File: config.mk
export PLATFORM = asap7
export DESIGN_NAME = serial_adder
export DESIGN_NICKNAME = d
export VERILOG_FILES = /design/src/rtl/serial_adder_pkg.sv /design/src/rtl/fa_digit.sv /design/src/rtl/serial_adder.sv
export SDC_FILE = /design/constraint.sdc
export NUM_CORES = 1
export LEC_CHECK = 0
export BUFFER_PORTS_ARGS = -buffer_cell BUFx2_ASAP7_75t_R
export CORE_ASPECT_RATIO = 2
export CORE_MARGIN = 1.2
export CORE_UTILIZATION = 59
export CORNER = BC
export CTS_BUF_LIST = BUFx2_ASAP7_75t_R BUFx4_ASAP7_75t_R BUFx8_ASAP7_75t_R
export DETAILED_ROUTE_END_ITERATION = 10
export PLACE_DENSITY = 0.84
export SLEW_MARGIN = 20
export SYNTH_ARGS = -nofsm -noshare
export SYNTH_HDL_FRONTEND = slang
export SYNTH_HIERARCHICAL = 1
export SYNTH_MINIMUM_KEEP_SIZE = 0
export SYNTH_SLANG_ARGS = --single-unit
File: constraint.sdc
# times in ps, capacitances in fF
create_clock -name clk -period 194 [get_ports clk]
set_clock_uncertainty 10 [all_clocks]
set_input_delay 19.4 -clock clk [delete_from_list [all_inputs] [get_ports clk]]
set_output_delay 19.4 -clock clk [all_outputs]
set_load 2 [all_outputs]
File: src/rtl/serial_adder_pkg.sv
// Shared types and sizing helpers for the serial add/subtract unit.
package serial_adder_pkg;

   typedef enum logic [1:0] {
      IDLE = 2'd0,
      RUN  = 2'd1,
      DONE = 2'd2
   } state_t;

   function automatic int steps(input int width, input int digit);
      return width / digit;
   endfunction

   // Enough bits to hold 0..n_steps, never narrower than one bit.
   function automatic int cnt_w(input int n_steps);
      return (n_steps < 1) ? 1 : $clog2(n_steps + 1);
   endfunction

endpackage

File: src/rtl/fa_digit.sv
// DIGIT-bit combinational ripple adder built from half-adder pairs; also
// exposes the carry into its top bit so the caller can derive overflow.
module fa_digit #(
   parameter int DIGIT = 1
) (
   input  logic [DIGIT-1:0] a,
   input  logic [DIGIT-1:0] b,
   input  logic             cin,
   output logic [DIGIT-1:0] s,
   output logic             cout,
   output logic             c_msb_in
);

   logic [DIGIT:0]   c;
   logic [DIGIT-1:0] p;
   logic [DIGIT-1:0] g;
   logic [DIGIT-1:0] t;

   assign c[0] = cin;

   for (genvar i = 0; i < DIGIT; i++) begin : g_bit
      assign p[i]   = a[i] ^ b[i];
      assign g[i]   = a[i] & b[i];
      assign s[i]   = p[i] ^ c[i];
      assign t[i]   = p[i] & c[i];
      assign c[i+1] = g[i] | t[i];
   end

   assign cout     = c[DIGIT];
   assign c_msb_in = c[DIGIT-1];

endmodule

File: src/rtl/serial_adder.sv
// Multi-cycle add/subtract unit: DIGIT bits per clock, LSB first, with the
// inter-digit carry held in a flip-flop and a start/done handshake.
module serial_adder
   import serial_adder_pkg::*;
#(
   parameter int WIDTH = 8,
   parameter int DIGIT = 1
) (
   input  logic             clk,
   input  logic             rst_n,
   input  logic             start,
   input  logic [WIDTH-1:0] a,
   input  logic [WIDTH-1:0] b,
   input  logic             cin,
   input  logic             sub,
   output logic             busy,
   output logic             done,
   output logic [WIDTH-1:0] sum,
   output logic             cout,
   output logic             ovf
);

   localparam int STEPS = steps(WIDTH, DIGIT);
   localparam int CW    = cnt_w(STEPS);
   localparam logic [CW-1:0] LAST_STEP = CW'(STEPS - 1);

   if (WIDTH < 2 || DIGIT < 1 || (WIDTH % DIGIT) != 0) begin : g_bad_params
      $error("serial_adder: WIDTH must be >= 2 and a multiple of DIGIT");
   end

   state_t           state;
   state_t           state_nxt;
   logic [WIDTH-1:0] op_a;
   logic [WIDTH-1:0] op_b;
   logic             carry;
   logic [CW-1:0]    step;

   logic                   accept;
   logic                   last_step;
   logic [DIGIT-1:0]       dig_s;
   logic                   dig_cout;
   logic                   dig_c_msb;
   logic [WIDTH+DIGIT-1:0] sum_cat;

   fa_digit #(.DIGIT(DIGIT)) u_digit (
      .a        (op_a[DIGIT-1:0]),
      .b        (op_b[DIGIT-1:0]),
      .cin      (carry),
      .s        (dig_s),
      .cout     (dig_cout),
      .c_msb_in (dig_c_msb)
   );

   // A new request is taken whenever no computation is running, including
   // the done cycle, so back-to-back operations need no idle gap.
   assign accept    = start && (state != RUN);
   assign last_step = (step == LAST_STEP);
   assign sum_cat   = {dig_s, sum};

   assign busy = (state == RUN);
   assign done = (state == DONE);

   always_ff @(posedge clk or negedge rst_n) begin
      if (!rst_n) begin
         state <= IDLE;
      end else begin
         state <= state_nxt;
      end
   end

   always_comb begin
      state_nxt = state;
      case (state)
         IDLE:    if (start) state_nxt = RUN;
         RUN:     if (last_step) state_nxt = DONE;
         DONE:    state_nxt = start ? RUN : IDLE;
         default: state_nxt = IDLE;
      endcase
   end

   // Operands drain LSB-first while result digits enter sum from the top,
   // so after STEPS shifts sum holds the full result in place.
   always_ff @(posedge clk or negedge rst_n) begin
      if (!rst_n) begin
         op_a  <= '0;
         op_b  <= '0;
         carry <= 1'b0;
         step  <= '0;
         sum   <= '0;
         cout  <= 1'b0;
         ovf   <= 1'b0;
      end else if (accept) begin
         op_a  <= a;
         op_b  <= sub ? ~b : b;
         carry <= sub ? 1'b1 : cin;
         step  <= '0;
      end else if (state == RUN) begin
         op_a  <= op_a >> DIGIT;
         op_b  <= op_b >> DIGIT;
         carry <= dig_cout;
         sum   <= sum_cat[WIDTH+DIGIT-1:DIGIT];
         step  <= step + CW'(1);
         if (last_step) begin
            cout <= dig_cout;
            ovf  <= dig_c_msb ^ dig_cout;
         end
      end
   end

endmodule
# Yosys cells after proc, flatten, opt, wreduce, memory -nomap -nowiden
# Index checks and enable logic that the tools add are counted.
[totals]
register_bits = 33
in_bits = 21
out_inout_bits = 12
wordCells = 43
[op_classes]
n_addsub = 1
n_eq_ne = 6
mux = 14
bitwise = 8
reduce_logical = 6
[op_table]
columns = ["cell", "count"]
rows = [
  ["2-to-1 mux 8 bit", 5],
  ["2-to-1 mux 4 bit", 2],
  ["inverter 8 bit", 1],
  ["one-hot mux 2 bit (3 select lines)", 1],
  ["adder 4 x 1 -> 4 bit, second input constant", 1],
  ["== test 4 x 3 -> 1 bit, second input constant", 1],
  ["2-to-1 mux 1 bit", 4],
  ["2-to-1 mux 2 bit", 2],
  ["inequality test 2 x 1 -> 1 bit, second input constant", 2],
  ["AND reduction 2 bit", 2],
  ["AND reduction 3 bit", 1],
  ["bitwise XOR 1 bit", 3],
  ["bitwise AND 1 bit", 2],
  ["== test 2 x 1 -> 1 bit, second input constant", 1],
  ["== test 2 bit, second input constant", 1],
  ["zero test 2 bit", 1],
  ["inequality test 2 bit, second input constant", 1],
  ["nonzero test 2 bit", 1],
  ["logical AND 1 bit", 1],
  ["inverter 1 bit", 1],
  ["bitwise OR 1 bit", 1],
]

# Longest topological paths before layout
# Gate-level depths: netlist of run 1.
[logic_depth]
word_depth = 5
depth_mapped = 6
depth_no_buf = 6

# Cells and area by module
# Netlist of run 1, hierarchy kept.
[modules_own_cells]
columns = ["mod", "n_inst", "cells_per_inst", "area_each_um2", "seq_area_each_um2"]
rows = [
  ["serial_adder", 1, 171, 26.434, 12.510],
  ["fa_digit", 1, 4, 0.423, 0.000],
]

# Worst setup path before layout of run 1
# No wires, ideal clock.
[synth_path]
path_type = "reg-to-reg"
from = "register carry"
to = "register ovf"
setup_ps = 14.7
t_arrival_ps = 139.2
t_required_ps = 169.3
setup_slack_ps = 30.2
stages_incl_launch_ff = 7
n_path_buf = 0
period_less_slack_ps = 163.8
cell_sequence = "DFFASRHQNx1 INVx1 FAx1 INVx3 XOR2x2 OR5x1 OA21x2"
[synth_via]
elab_chain_len = 3
[synth_lines]
columns = ["element", "line_no", "text"]
rows = [
  ["from (decl)", "serial_adder.sv:35", "logic carry;"],
  ["from (signal assigned)", "serial_adder.sv:95", "carry <= sub ? 1'b1 : cin;"],
  ["from (signal assigned)", "serial_adder.sv:100", "carry <= dig_cout;"],
  ["bitwise AND 1 bit", "fa_digit.sv:25", "assign t[i] = p[i] & c[i];"],
  ["bitwise OR 1 bit", "fa_digit.sv:26", "assign c[i+1] = g[i] | t[i];"],
  ["named net dig_cout", "serial_adder.sv:41", "logic dig_cout;"],
  ["bitwise XOR 1 bit", "serial_adder.sv:105", "ovf <= dig_c_msb ^ dig_cout;"],
  ["to (signal assigned)", "serial_adder.sv:105", ""],
  ["to (decl)", "serial_adder.sv:20", "output logic ovf"],
]
# The timed path passes the listed nets, and every way through them passes these cells.
# A chain may end at the register's enable or synchronous reset.

# Final worst setup path of run 1
[layout_path]
from = "register state[1]"
to = "output done"
[layout_via]
elab_chain_len = 1
[layout_lines]
columns = ["element", "line_no", "text"]
rows = [
  ["from (decl)", "serial_adder.sv:31", "state_t state;"],
  ["from (signal assigned)", "serial_adder.sv:67", "state <= state_nxt;"],
  ["== test 2 bit", "serial_adder.sv:61", "assign done = (state == DONE);"],
  ["to (decl)", "serial_adder.sv:17", "output logic done,"],
]
# Every way passes these cells.

==> results of run 1 <==
[layer usage]
metal | vias to the layer above | part of all wire (%) | global-route usage (%)
M3 | 125 | 57 | 17.2
M4 | 18 | 8.8 | 2.37
M2 | 1016 | 30 | 13.8
M7 | - | 0 | 0
M1 | 710 | - | -
M5 | 0 | 3.3 | 2.57
M6 | 0 | 0 | 0
[Yosys cell counts (2+ instances only)]
| cell type | count |
|---|---|
| OA21x2 | 17 |
| NAND2x1 | 4 |
| AND3x1 | 3 |
| INVx2 | 3 |
| AO31x2 | 2 |
| DFFASRHQNx1 | 33 |
| AND2x2 | 7 |
| AO32x1 | 2 |
| BUFx2 | 6 |
| OR3x1 | 8 |
| INVx3 | 3 |
| XNOR2x2 | 9 |
| AO21x1 | 4 |
| OAI22x1 | 6 |
| AO221x1 | 7 |
| INVx1 | 25 |
| BUFx3 | 5 |
| OR5x1 | 2 |
| NOR2x1 | 8 |
| OA211x2 | 4 |
| AO22x1 | 6 |
[worst max path at each step]
stage | end | cells past startpoint | startpoint
5_1_grt | done | 3 | state[1]
3_3_place_gp | ovf | 6 | carry
4_1_cts | busy | 4 | state[0]
2_1_floorplan | ovf | 6 | carry
3_5_place_dp | ovf | 6 | carry
6_report | done | 3 | state[1]
[area by class of cell]
class | count | area share, %
tie cells | 33 | 4.27
clock buffers | 7 | 1.81
repair buffers | 54 | 12.1
inverters | 31 | 4.40
multi-input cells | 97 | 34.6
well taps | 68 | 5.87
flip-flops and latches | 33 | 37.0
[sequential cells by signal, indices dropped and copies added, names as in the netlist]
signal and count:
sum 8, cout 1, op_b 8, op_a 8, carry 1, ovf 1
step 4, state 2
[stage by stage]
stage	std cells	setup slack [ps]	power, mW	util, %	hold slack, ps
3_3_place_gp	299	26.7	1.24	73.9	26.3
6_report	323	8.31	1.42	78.4	2.89
2_1_floorplan	207	30.2	1.14	-	-7.50
3_5_place_dp	299	23.1	1.25	73.9	27.3
4_1_cts	318	7.59	1.40	77.4	1.95
5_1_grt	323	3.54	1.47	78.4	0.421
[worst max-delay path, stage by stage, from the launching register on]
cell	delay (ps)
DFFASRHQNx1	59
INVx2	23
AND2x2	22
BUFx2	15
[repair_timing]
item | in CTS | in global routing
setup buffers | 1 | 4
endpoints found under the hold margin | 41 | 1
hold buffers | 11 | 1
endpoints found under the setup margin | 1 | 1
pin swaps | 1 | 0
[cells by family (layout without fill, tap and decap cells)]
| group | after synthesis | count (layout) |
|---|---|---|
| xor+xnor | 11 | 11 |
| simple gates | 35 | 35 |
| buf+inv | 44 | 92 |
| flops | 33 | 33 |
| other cells | 1 | 33 |
| compound gates | 50 | 50 |
| fa+ha+maj | 1 | 1 |
[power by group]
group	switching, mW	internal (mW)	leakage [nW]	total (mW)
Combinational	0.360	0.401	11.1	0.761
Clock	0.0803	0.0644	0.413	0.145
Sequential	0.0816	0.436	3.86	0.518
==> reports/results.ini, run 1 <==
[yosys]
synth_comb_area_leader=compound AO/OA/AOI/OAI gates
yosysTopAreaCellShare_pct=46.6
synthXorXnorAreaFrac_pct=6.62
ys.flop_type=DFFASRHQNx1
synthArstFlopShare_pct=100
yosys_register_bits=33
synthSimpleGateAreaFrac_pct=12.6
yosysSeqAreaShare_pct=46.6
yosysWarningCount=33
synth.cell_area_um2=26.9
synthCells=175
synth_compound_area_share_pct=23.5
synthAdderAreaFrac_pct=0.760
yosysTopAreaCell=DFFASRHQNx1
yosys-top-cells-area=DFFASRHQNx1 47%, OA21x2 6.5%, XNOR2x2 5.4%
synth_area_per_cell_um2=0.153
synth.distinct_cells=32

[floorplan]
dieArea_um2=85.6
io_pins=33
row_count=34
start_util_pct=62.3
core-area_um2=43.1
die_x_um=7.17
die_h_um=11.9

[grt]
grt_max_degree=33
grt-ovfl-total=0
grt_use_total_pct=7.45
grt_pass1_wl_um=807
grt_pass1_vias=1830

[cts]
clock_tree.buffer_depth=2
clockRootBuffer=BUFx2
h-tree-depth=2
insertion_delay_ps=37
cts-resized-gates=0
cts.sinks=33
cts_tree=done
numCtsBuffers=5
clk_pin_slew_ps=21

[route]
drtIter0Drc=60
vias=1869
wl_per_cell_um=1.51
finalWirelength_um=489
viasPerCell=5.79
m4_length_um=43
drc=0
first_pass_iters=4
m3WireLength_um=281
ant_nets=0
wl_m2_um=148

[timing]
max_freq_ghz=5.39
worstMarginPinSlew_ps=101
max_slew_margin_pct=68.6
finalSetupViolCount=0
fin_crit_sh_pct=95.7
min_period_ps=186
hold_viol_final=0
slew_violations=0
fin_setup_tns_ps=0
rsz0062_at_grt=false

[critical_path]
worst-path-max-fanout=12
arrival_ps=156
crit_path_start_kind=register
r2r-start=carry
required_ps=165
crit_type=reg -> out
r2r_end=ovf
reg2regPathDepth=6
endpoint_kind=output pin
reg2reg_setup_slack_ps=18

[layout]
drive_gt1_share_pct=43.5
fin_nets=277
postLayoutCellArea_um2=33.8
antenna_cells=0
fillerInstances=213
final_common_cell=BUFx2
seq_area_um2=12.5
area_growth_pct=25.8
final_cell_mix=50 x BUFx2, 33 x DFFASRHQNx1, 33 x TIEHIx1
multi_input_area_um2=11.7

[outcome]
status=completed

[min_path]
hold_end=op_b[6]
hold_start=b[6]
hp-class=in -> reg
whs_path_depth=4

[placed_design]
port_buffers=32
place.gp.congestion=0.481
placed_cell_area_um2=31.9
dpl.hpwl_um=365

[pwr]
powerDensity_nw_per_um2=42100
irDropWorstVdd_mv=15.3
p_leak_nw=15.4

[flow_run]
maxCapViolCount=0

(Power assumes the default switching activity.)
==> run 2: changes to the inputs <==
==> constraint.sdc (replaced) <==
# times in ps, capacitances in fF
create_clock -name clk -period 194 [get_ports clk]
set_clock_uncertainty 10 [all_clocks]
set_input_delay 58.2 -clock clk [delete_from_list [all_inputs] [get_ports clk]]
set_output_delay 58.2 -clock clk [all_outputs]
set_load 2 [all_outputs]
==> run 2 against run 1 <==
Design area is 1.2% lower. Worst hold slack improved by 22 ps. Highest routed layer unchanged. Wire length is 4.3% lower. Clock power rose by 14%. Core utilization shrank 0.95 points. Via count down 3.9%. Fmax decreased by 7.1%. Sequential share of layout area increased by 0.45 points. The flow now finishes with violations (setup timing). Count of clock-buffer cells in the layout unchanged. Sequential power about the same.
==> reports/results.ini, run 2 (synthesis results as in run 1) <==
[outcome]
status=finished with violations  ; was completed
failed_checks=setup timing

[pwr]
power_frac_clock_pct=11.5  ; was 10.2%
switching_share_pct=36.2  ; was 36.6%
powerDensity_nw_per_um2=43300  ; was 42100 nW/um^2
p_leak_nw=15.4  ; about the same
p_sw_mw=0.523  ; was 0.522 mW
power_frac_comb_pct=52.8  ; was 53.5%
seq_power_share_pct=35.8  ; was 36.4%
p_int_mw=0.922  ; was 0.902 mW
irDropWorstVdd_mv=16.7  ; was 15.3 mV

[floorplan]
dieArea_um2=85.6  ; unchanged
io_pins=33  ; unchanged
start_util_pct=62.3  ; unchanged
die_x_um=7.17  ; unchanged
row_count=34  ; unchanged
core-area_um2=43.1  ; unchanged
die_h_um=11.9  ; unchanged

[cts]
insertion_delay_ps=37  ; about the same
clock_tree.buffer_depth=2  ; unchanged
clockRootBuffer=BUFx2  ; unchanged
cts_tree=done  ; unchanged
numCtsBuffers=5  ; unchanged
cts.sinks=33  ; unchanged
h-tree-depth=2  ; unchanged
cts_hold_buffers=0  ; was 11
clk_pin_slew_ps=22  ; was 21 ps

[critical_path]
crit_type=reg -> out  ; unchanged
crit_chain=BUFx3, AND2x4, BUFx6f  ; was INVx2, AND2x2, BUFx2
worst-path-max-fanout=2  ; was 12
crit_family=flip-flops  ; unchanged
cp_slowest_cell=DFFASRHQNx1  ; unchanged
arrival_ps=132  ; was 156 ps
endpoint_kind=output pin  ; unchanged
worst-path-buf-inv=2  ; unchanged
crit_path_start_kind=register  ; unchanged
max_stage_delay_ps=51  ; was 59 ps
required_ps=126  ; was 165 ps

[timing]
min_period_ps=200  ; was 186 ps
max_freq_ghz=5.00  ; was 5.39 GHz
max_slew_margin_pct=67.7  ; was 68.6%
rsz0062_at_grt=true  ; was false
finalSetupViolCount=2  ; was 0
fin_crit_sh_pct=103  ; was 95.7%
finalWorstSetupSlack_ps=-5.90  ; was 8.31 ps
hold_viol_final=0  ; unchanged
worstMarginPinSlew_ps=103  ; was 101 ps
slew_violations=0  ; unchanged

[flow_run]
maxCapViolCount=0  ; unchanged

[layout]
final_cell_mix=35 x BUFx2, 33 x DFFASRHQNx1, 33 x TIEHIx1  ; was 50 x BUFx2, 33 x DFFASRHQNx1, 33 x TIEHIx1
final_common_cell=BUFx2  ; unchanged
final_cells=313  ; was 323
postLayoutCellArea_um2=33.4  ; was 33.8 um^2
drive_gt1_share_pct=41.2  ; was 43.5%
fillerInstances=225  ; was 213
reg_top3=op_a: 8 flops, op_b: 8 flops, sum: 8 flops  ; unchanged
antenna_cells=0  ; unchanged
fin_nets=266  ; was 277
area_growth_pct=24.3  ; was 25.8%

[placed_design]
placed_cell_area_um2=32.0  ; was 31.9 um^2
port_buffers=32  ; unchanged
dpl.hpwl_um=351  ; was 365 um
place.gp.congestion=0.469  ; was 0.481
dpl.cell_count=301  ; was 299

[grt]
grt-ovfl-total=0  ; unchanged
grt_pass1_vias=1752  ; was 1830
grt_pass1_wl_um=812  ; was 807 um
grt_use_total_pct=7.48  ; was 7.45%
grt_max_degree=34  ; was 33

[route]
vias=1796  ; was 1869
ant_nets=0  ; unchanged
finalWirelength_um=468  ; was 489 um
drtIter0Drc=95  ; was 60
wl_per_cell_um=1.50  ; was 1.51 um
drc=0  ; unchanged
viasPerCell=5.74  ; was 5.79
first_pass_iters=4  ; unchanged

[min_path]
hp-class=in -> async  ; was in -> reg

## run 2: cell count changes in the layout (fill, tap and decap cells not counted)
cell	delta
BUFx2	-15
BUFx6f	+2
AND2x2	-1
AND2x4	+1
BUFx3	+1
BUFx8	+1
INVx3	+1
## run 2: path summary, 6_finish.rpt
path | from | slack, ps | end | cells past startpoint
setup / recovery | state[0] | -6 | done | 3
hold / removal | rst_n | 25 | sum[7] | 1
setup reg to reg | carry | 21 | ovf | 6
hold reg to reg | op_b[1] | 26 | op_b[0] | 1
max in group asynchronous | rst_n | 127 | op_a[2] | 1
min in group clk | op_b[1] | 26 | op_b[0] | 1
## run 2: cell type report
type | instances | area, um^2 | share of cell area (%)
inverters | 31 | 1.50 | 4.50
multi-input cells | 97 | 11.7 | 35.2
repair buffers | 43 | 3.44 | 10.3
flip-flops and latches | 33 | 12.5 | 37.5
well taps | 68 | 1.98 | 5.94
clock buffers | 7 | 0.714 | 2.14
tie cells | 33 | 1.44 | 4.32
clock inverters | 1 | 0.0583 | 0.175
## run 2: layer usage
| layer | vias to the layer above | routed length [um] | track usage (%) | share of wire (%) |
|---|---|---|---|---|
| M7 | - | 0 | 0 | 0 |
| M6 | 0 | 0 | 0 | 0 |
| M5 | 0 | 19 | 2.91 | 4.1 |
| M4 | 21 | 53 | 2.71 | 11 |
| M3 | 129 | 261 | 16.8 | 56 |
| M2 | 956 | 133 | 13.9 | 28 |
| M1 | 690 | - | - | - |
## run 2: power groups by stage
| stage | clock [mW] | combinational, mW | sequential, mW |
|---|---|---|---|
| 2_1_floorplan | 0 | 0.624 | 0.518 |
| 3_3_place_gp | 0 | 0.717 | 0.525 |
| 3_5_place_dp | 0 | 0.725 | 0.526 |
| 4_1_cts | 0.169 | 0.758 | 0.517 |
| 5_1_grt | 0.176 | 0.800 | 0.524 |
| 6_report | 0.166 | 0.762 | 0.517 |
## run 2: stage by stage
| stage | setup TNS [ps] | hold slack, ps | total power, mW | setup slack, ps | util (%) |
|---|---|---|---|---|---|
| floorplan | 0 | 25.9 | 1.14 | 21.4 | - |
| global placement | 0 | 27.3 | 1.24 | 26.0 | 74.3 |
| detailed placement | 0 | 27.0 | 1.25 | 24.4 | 74.3 |
| CTS | -12.8 | 25.5 | 1.44 | -7.29 | 77.2 |
| global route | -22.8 | 26.3 | 1.50 | -11.6 | 77.4 |
| finish | -11.8 | 24.5 | 1.45 | -5.90 | 77.4 |
## run 2: what timing repair did
action	CTS	global route
gates resized for setup	7	0
pin swaps	1	1
endpoints found under the setup margin	2	2
setup buffers	3	1
==> run 3: changes to the inputs <==
Settings changed: BUFFER_PORTS_ARGS -buffer_cell BUFx2_ASAP7_75t_R to default, CORE_UTILIZATION 59 to 60, DONT_BUFFER_PORTS from default to 1, PLACE_DENSITY 0.84 to 0.78.
==> run 3 against run 2 <==
The run now ends clean. Critical path type unchanged. Critical endpoint is now busy. Wire length up 3.8%. Sequential power about the same. Die area is 1.2% lower. Largest cell class unchanged.
==> reports/results.ini, run 3 (synthesis results as in run 1) <==
[outcome]
status=completed  ; was finished with violations

[layout]
antenna_cells=0  ; unchanged
fin_nets=234  ; was 266
area_growth_pct=15.2  ; was 24.3%
fillerInstances=233  ; was 225
final_cells=281  ; was 313
final_cell_mix=33 x DFFASRHQNx1, 33 x TIEHIx1, 25 x INVx1  ; was 35 x BUFx2, 33 x DFFASRHQNx1, 33 x TIEHIx1
drive_gt1_share_pct=32.4  ; was 41.2%
reg_top3=op_a: 8 flops, op_b: 8 flops, sum: 8 flops  ; unchanged
postLayoutCoreUtil_pct=72.6  ; was 77.4%
postLayoutCellArea_um2=30.9  ; was 33.4 um^2

[timing]
fin_crit_sh_pct=99.5  ; was 103%
worstMarginPinSlew_ps=112  ; was 103 ps
min_period_ps=193  ; was 200 ps
finalSetupViolCount=0  ; was 2
max_freq_ghz=5.18  ; was 5.00 GHz
max_slew_margin_pct=65.0  ; was 67.7%
rsz0062_at_grt=true  ; unchanged
slew_violations=0  ; unchanged
hold_viol_final=0  ; unchanged

[critical_path]
arrival_ps=125  ; was 132 ps
reg2regPathDepth=6  ; unchanged
worst-path-max-fanout=5  ; was 2
reg2reg_setup_slack_ps=16  ; was 21 ps
cp_slowest_cell=DFFASRHQNx1  ; unchanged
endpoint_kind=output pin  ; unchanged
required_ps=126  ; about the same
max_stage_delay_ps=58  ; was 51 ps
crit_family=flip-flops  ; unchanged
crit_path_start_kind=register  ; unchanged
crit_type=reg -> out  ; unchanged
path_depth=2  ; was 3
crit_chain=NAND2x2, INVx4  ; was BUFx3, AND2x4, BUFx6f
worst-path-buf-inv=1  ; was 2

[pwr]
p_sw_mw=0.514  ; was 0.523 mW
seq_power_share_pct=37.2  ; was 35.8%
powerDensity_nw_per_um2=44900  ; was 43300 nW/um^2
power_frac_clock_pct=12.2  ; was 11.5%
irDropWorstVdd_mv=13.4  ; was 16.7 mV
power_frac_comb_pct=50.6  ; was 52.8%
p_int_mw=0.873  ; was 0.922 mW
p_total_mw=1.39  ; was 1.45 mW
p_leak_nw=13.7  ; was 15.4 nW
switching_share_pct=37.1  ; was 36.2%

[floorplan]
dieArea_um2=84.6  ; was 85.6 um^2
die_x_um=7.13  ; was 7.17 um
core-area_um2=42.6  ; was 43.1 um^2
die_h_um=11.9  ; about the same
start_util_pct=63.0  ; was 62.3%
io_pins=33  ; unchanged
row_count=34  ; unchanged

[placed_design]
dpl.cell_count=267  ; was 301
dpl.hpwl_um=355  ; was 351 um
port_buffers=0  ; was 32
placed_cell_area_um2=29.5  ; was 32.0 um^2
place.gp.congestion=0.471  ; was 0.469

[cts]
h-tree-depth=2  ; unchanged
cts.sinks=33  ; unchanged
clock_tree.buffer_depth=2  ; unchanged
numCtsBuffers=5  ; unchanged
insertion_delay_ps=37  ; about the same
cts_tree=done  ; unchanged
clk_pin_slew_ps=23  ; was 22 ps
clockRootBuffer=BUFx2  ; unchanged

[grt]
grt_use_total_pct=7.54  ; was 7.48%
grt_max_degree=34  ; unchanged
grt-ovfl-total=0  ; unchanged
grt_use_m4_pct=2.79  ; was 2.71%
gr-usage-m3_pct=16.8  ; about the same
top_usage_layer=M3  ; unchanged
gr-usage-m2_pct=13.6  ; was 13.9%
grt_pass1_vias=1747  ; was 1752
grt_pass1_wl_um=827  ; was 812 um

[route]
first_pass_iters=4  ; unchanged
vias=1681  ; was 1796
drtIter0Drc=57  ; was 95
viasPerCell=5.98  ; was 5.74
finalWirelength_um=486  ; was 468 um
ant_nets=0  ; unchanged
wl_per_cell_um=1.73  ; was 1.50 um
drc=0  ; unchanged

[flow_run]
maxCapViolCount=0  ; unchanged

[min_path]
hp-class=in -> reg  ; was in -> async
whs_path_depth=1

==> run 3: cell count changes in the layout (fill, tap and decap cells not counted), sizes merged <==
cell	previous run	this run
BUF	50	17
INV	32	33
==> run 3: cell type report <==
cell class	count	area, um^2	share of cell area (%)
Clock inverter	1	0.0583	0.189
Timing Repair inverter	1	0.0583	0.189
Sequential cell	33	12.5	40.4
Clock buffer	7	0.714	2.31
Tap cell	68	1.98	6.41
Tie cell	33	1.44	4.67
Multi-Input combinational cell	97	11.7	37.9
Inverter	31	1.52	4.90
Timing Repair Buffer	10	0.919	2.97
==> run 3: per-stage QoR <==
| step | worst slack, ps | hold WS (ps) | setup TNS (ps) |
|---|---|---|---|
| 2_1_floorplan | 21.4 | 25.9 | 0 |
| 3_5_place_dp | 22.7 | 27.6 | 0 |
| 4_1_cts | -0.897 | 10.3 | -0.897 |
| 3_3_place_gp | 26.6 | 27.0 | 0 |
| 5_1_grt | -4.36 | 8.54 | -7.90 |
| 6_report | 0.980 | 11.1 | 0 |
==> run 3: timing repair <==
action	4_1_cts	5_1_grt
endpoints found under the hold margin	33	0
gates cloned	1	0
setup endpoints to repair	2	2
pin swaps	1	0
hold buffers	1	0
setup buffers	3	1
gates resized for setup	4	0
==> run 3: power by group through the flow <==
stage / Combinational, mW / Sequential [mW] / Clock (mW)
after floorplan: 0.624 / 0.518 / 0
after global placement: 0.654 / 0.522 / 0
after detailed placement: 0.667 / 0.525 / 0
final: 0.703 / 0.516 / 0.169
after global routing: 0.737 / 0.524 / 0.176
after CTS: 0.704 / 0.517 / 0.170
==> run 3: worst paths after layout <==
check,start,to
worst min-delay path,start,state[0]
worst min register to register,op_b[2],op_b[1]
max in group asynchronous,rst_n,op_b[2]
min in group asynchronous,rst_n,op_a[3]
worst max register to register,state[1],step[1]
worst max-delay path,state[1],busy
==> run 3: routing by layer <==
layer  vias to the layer above  routed length, um
M2                         924                140
M6                           0                  0
M3                         108                271
M4                          24                 45
M1                         625                  -
M7                           -                  0
M5                           0                 28
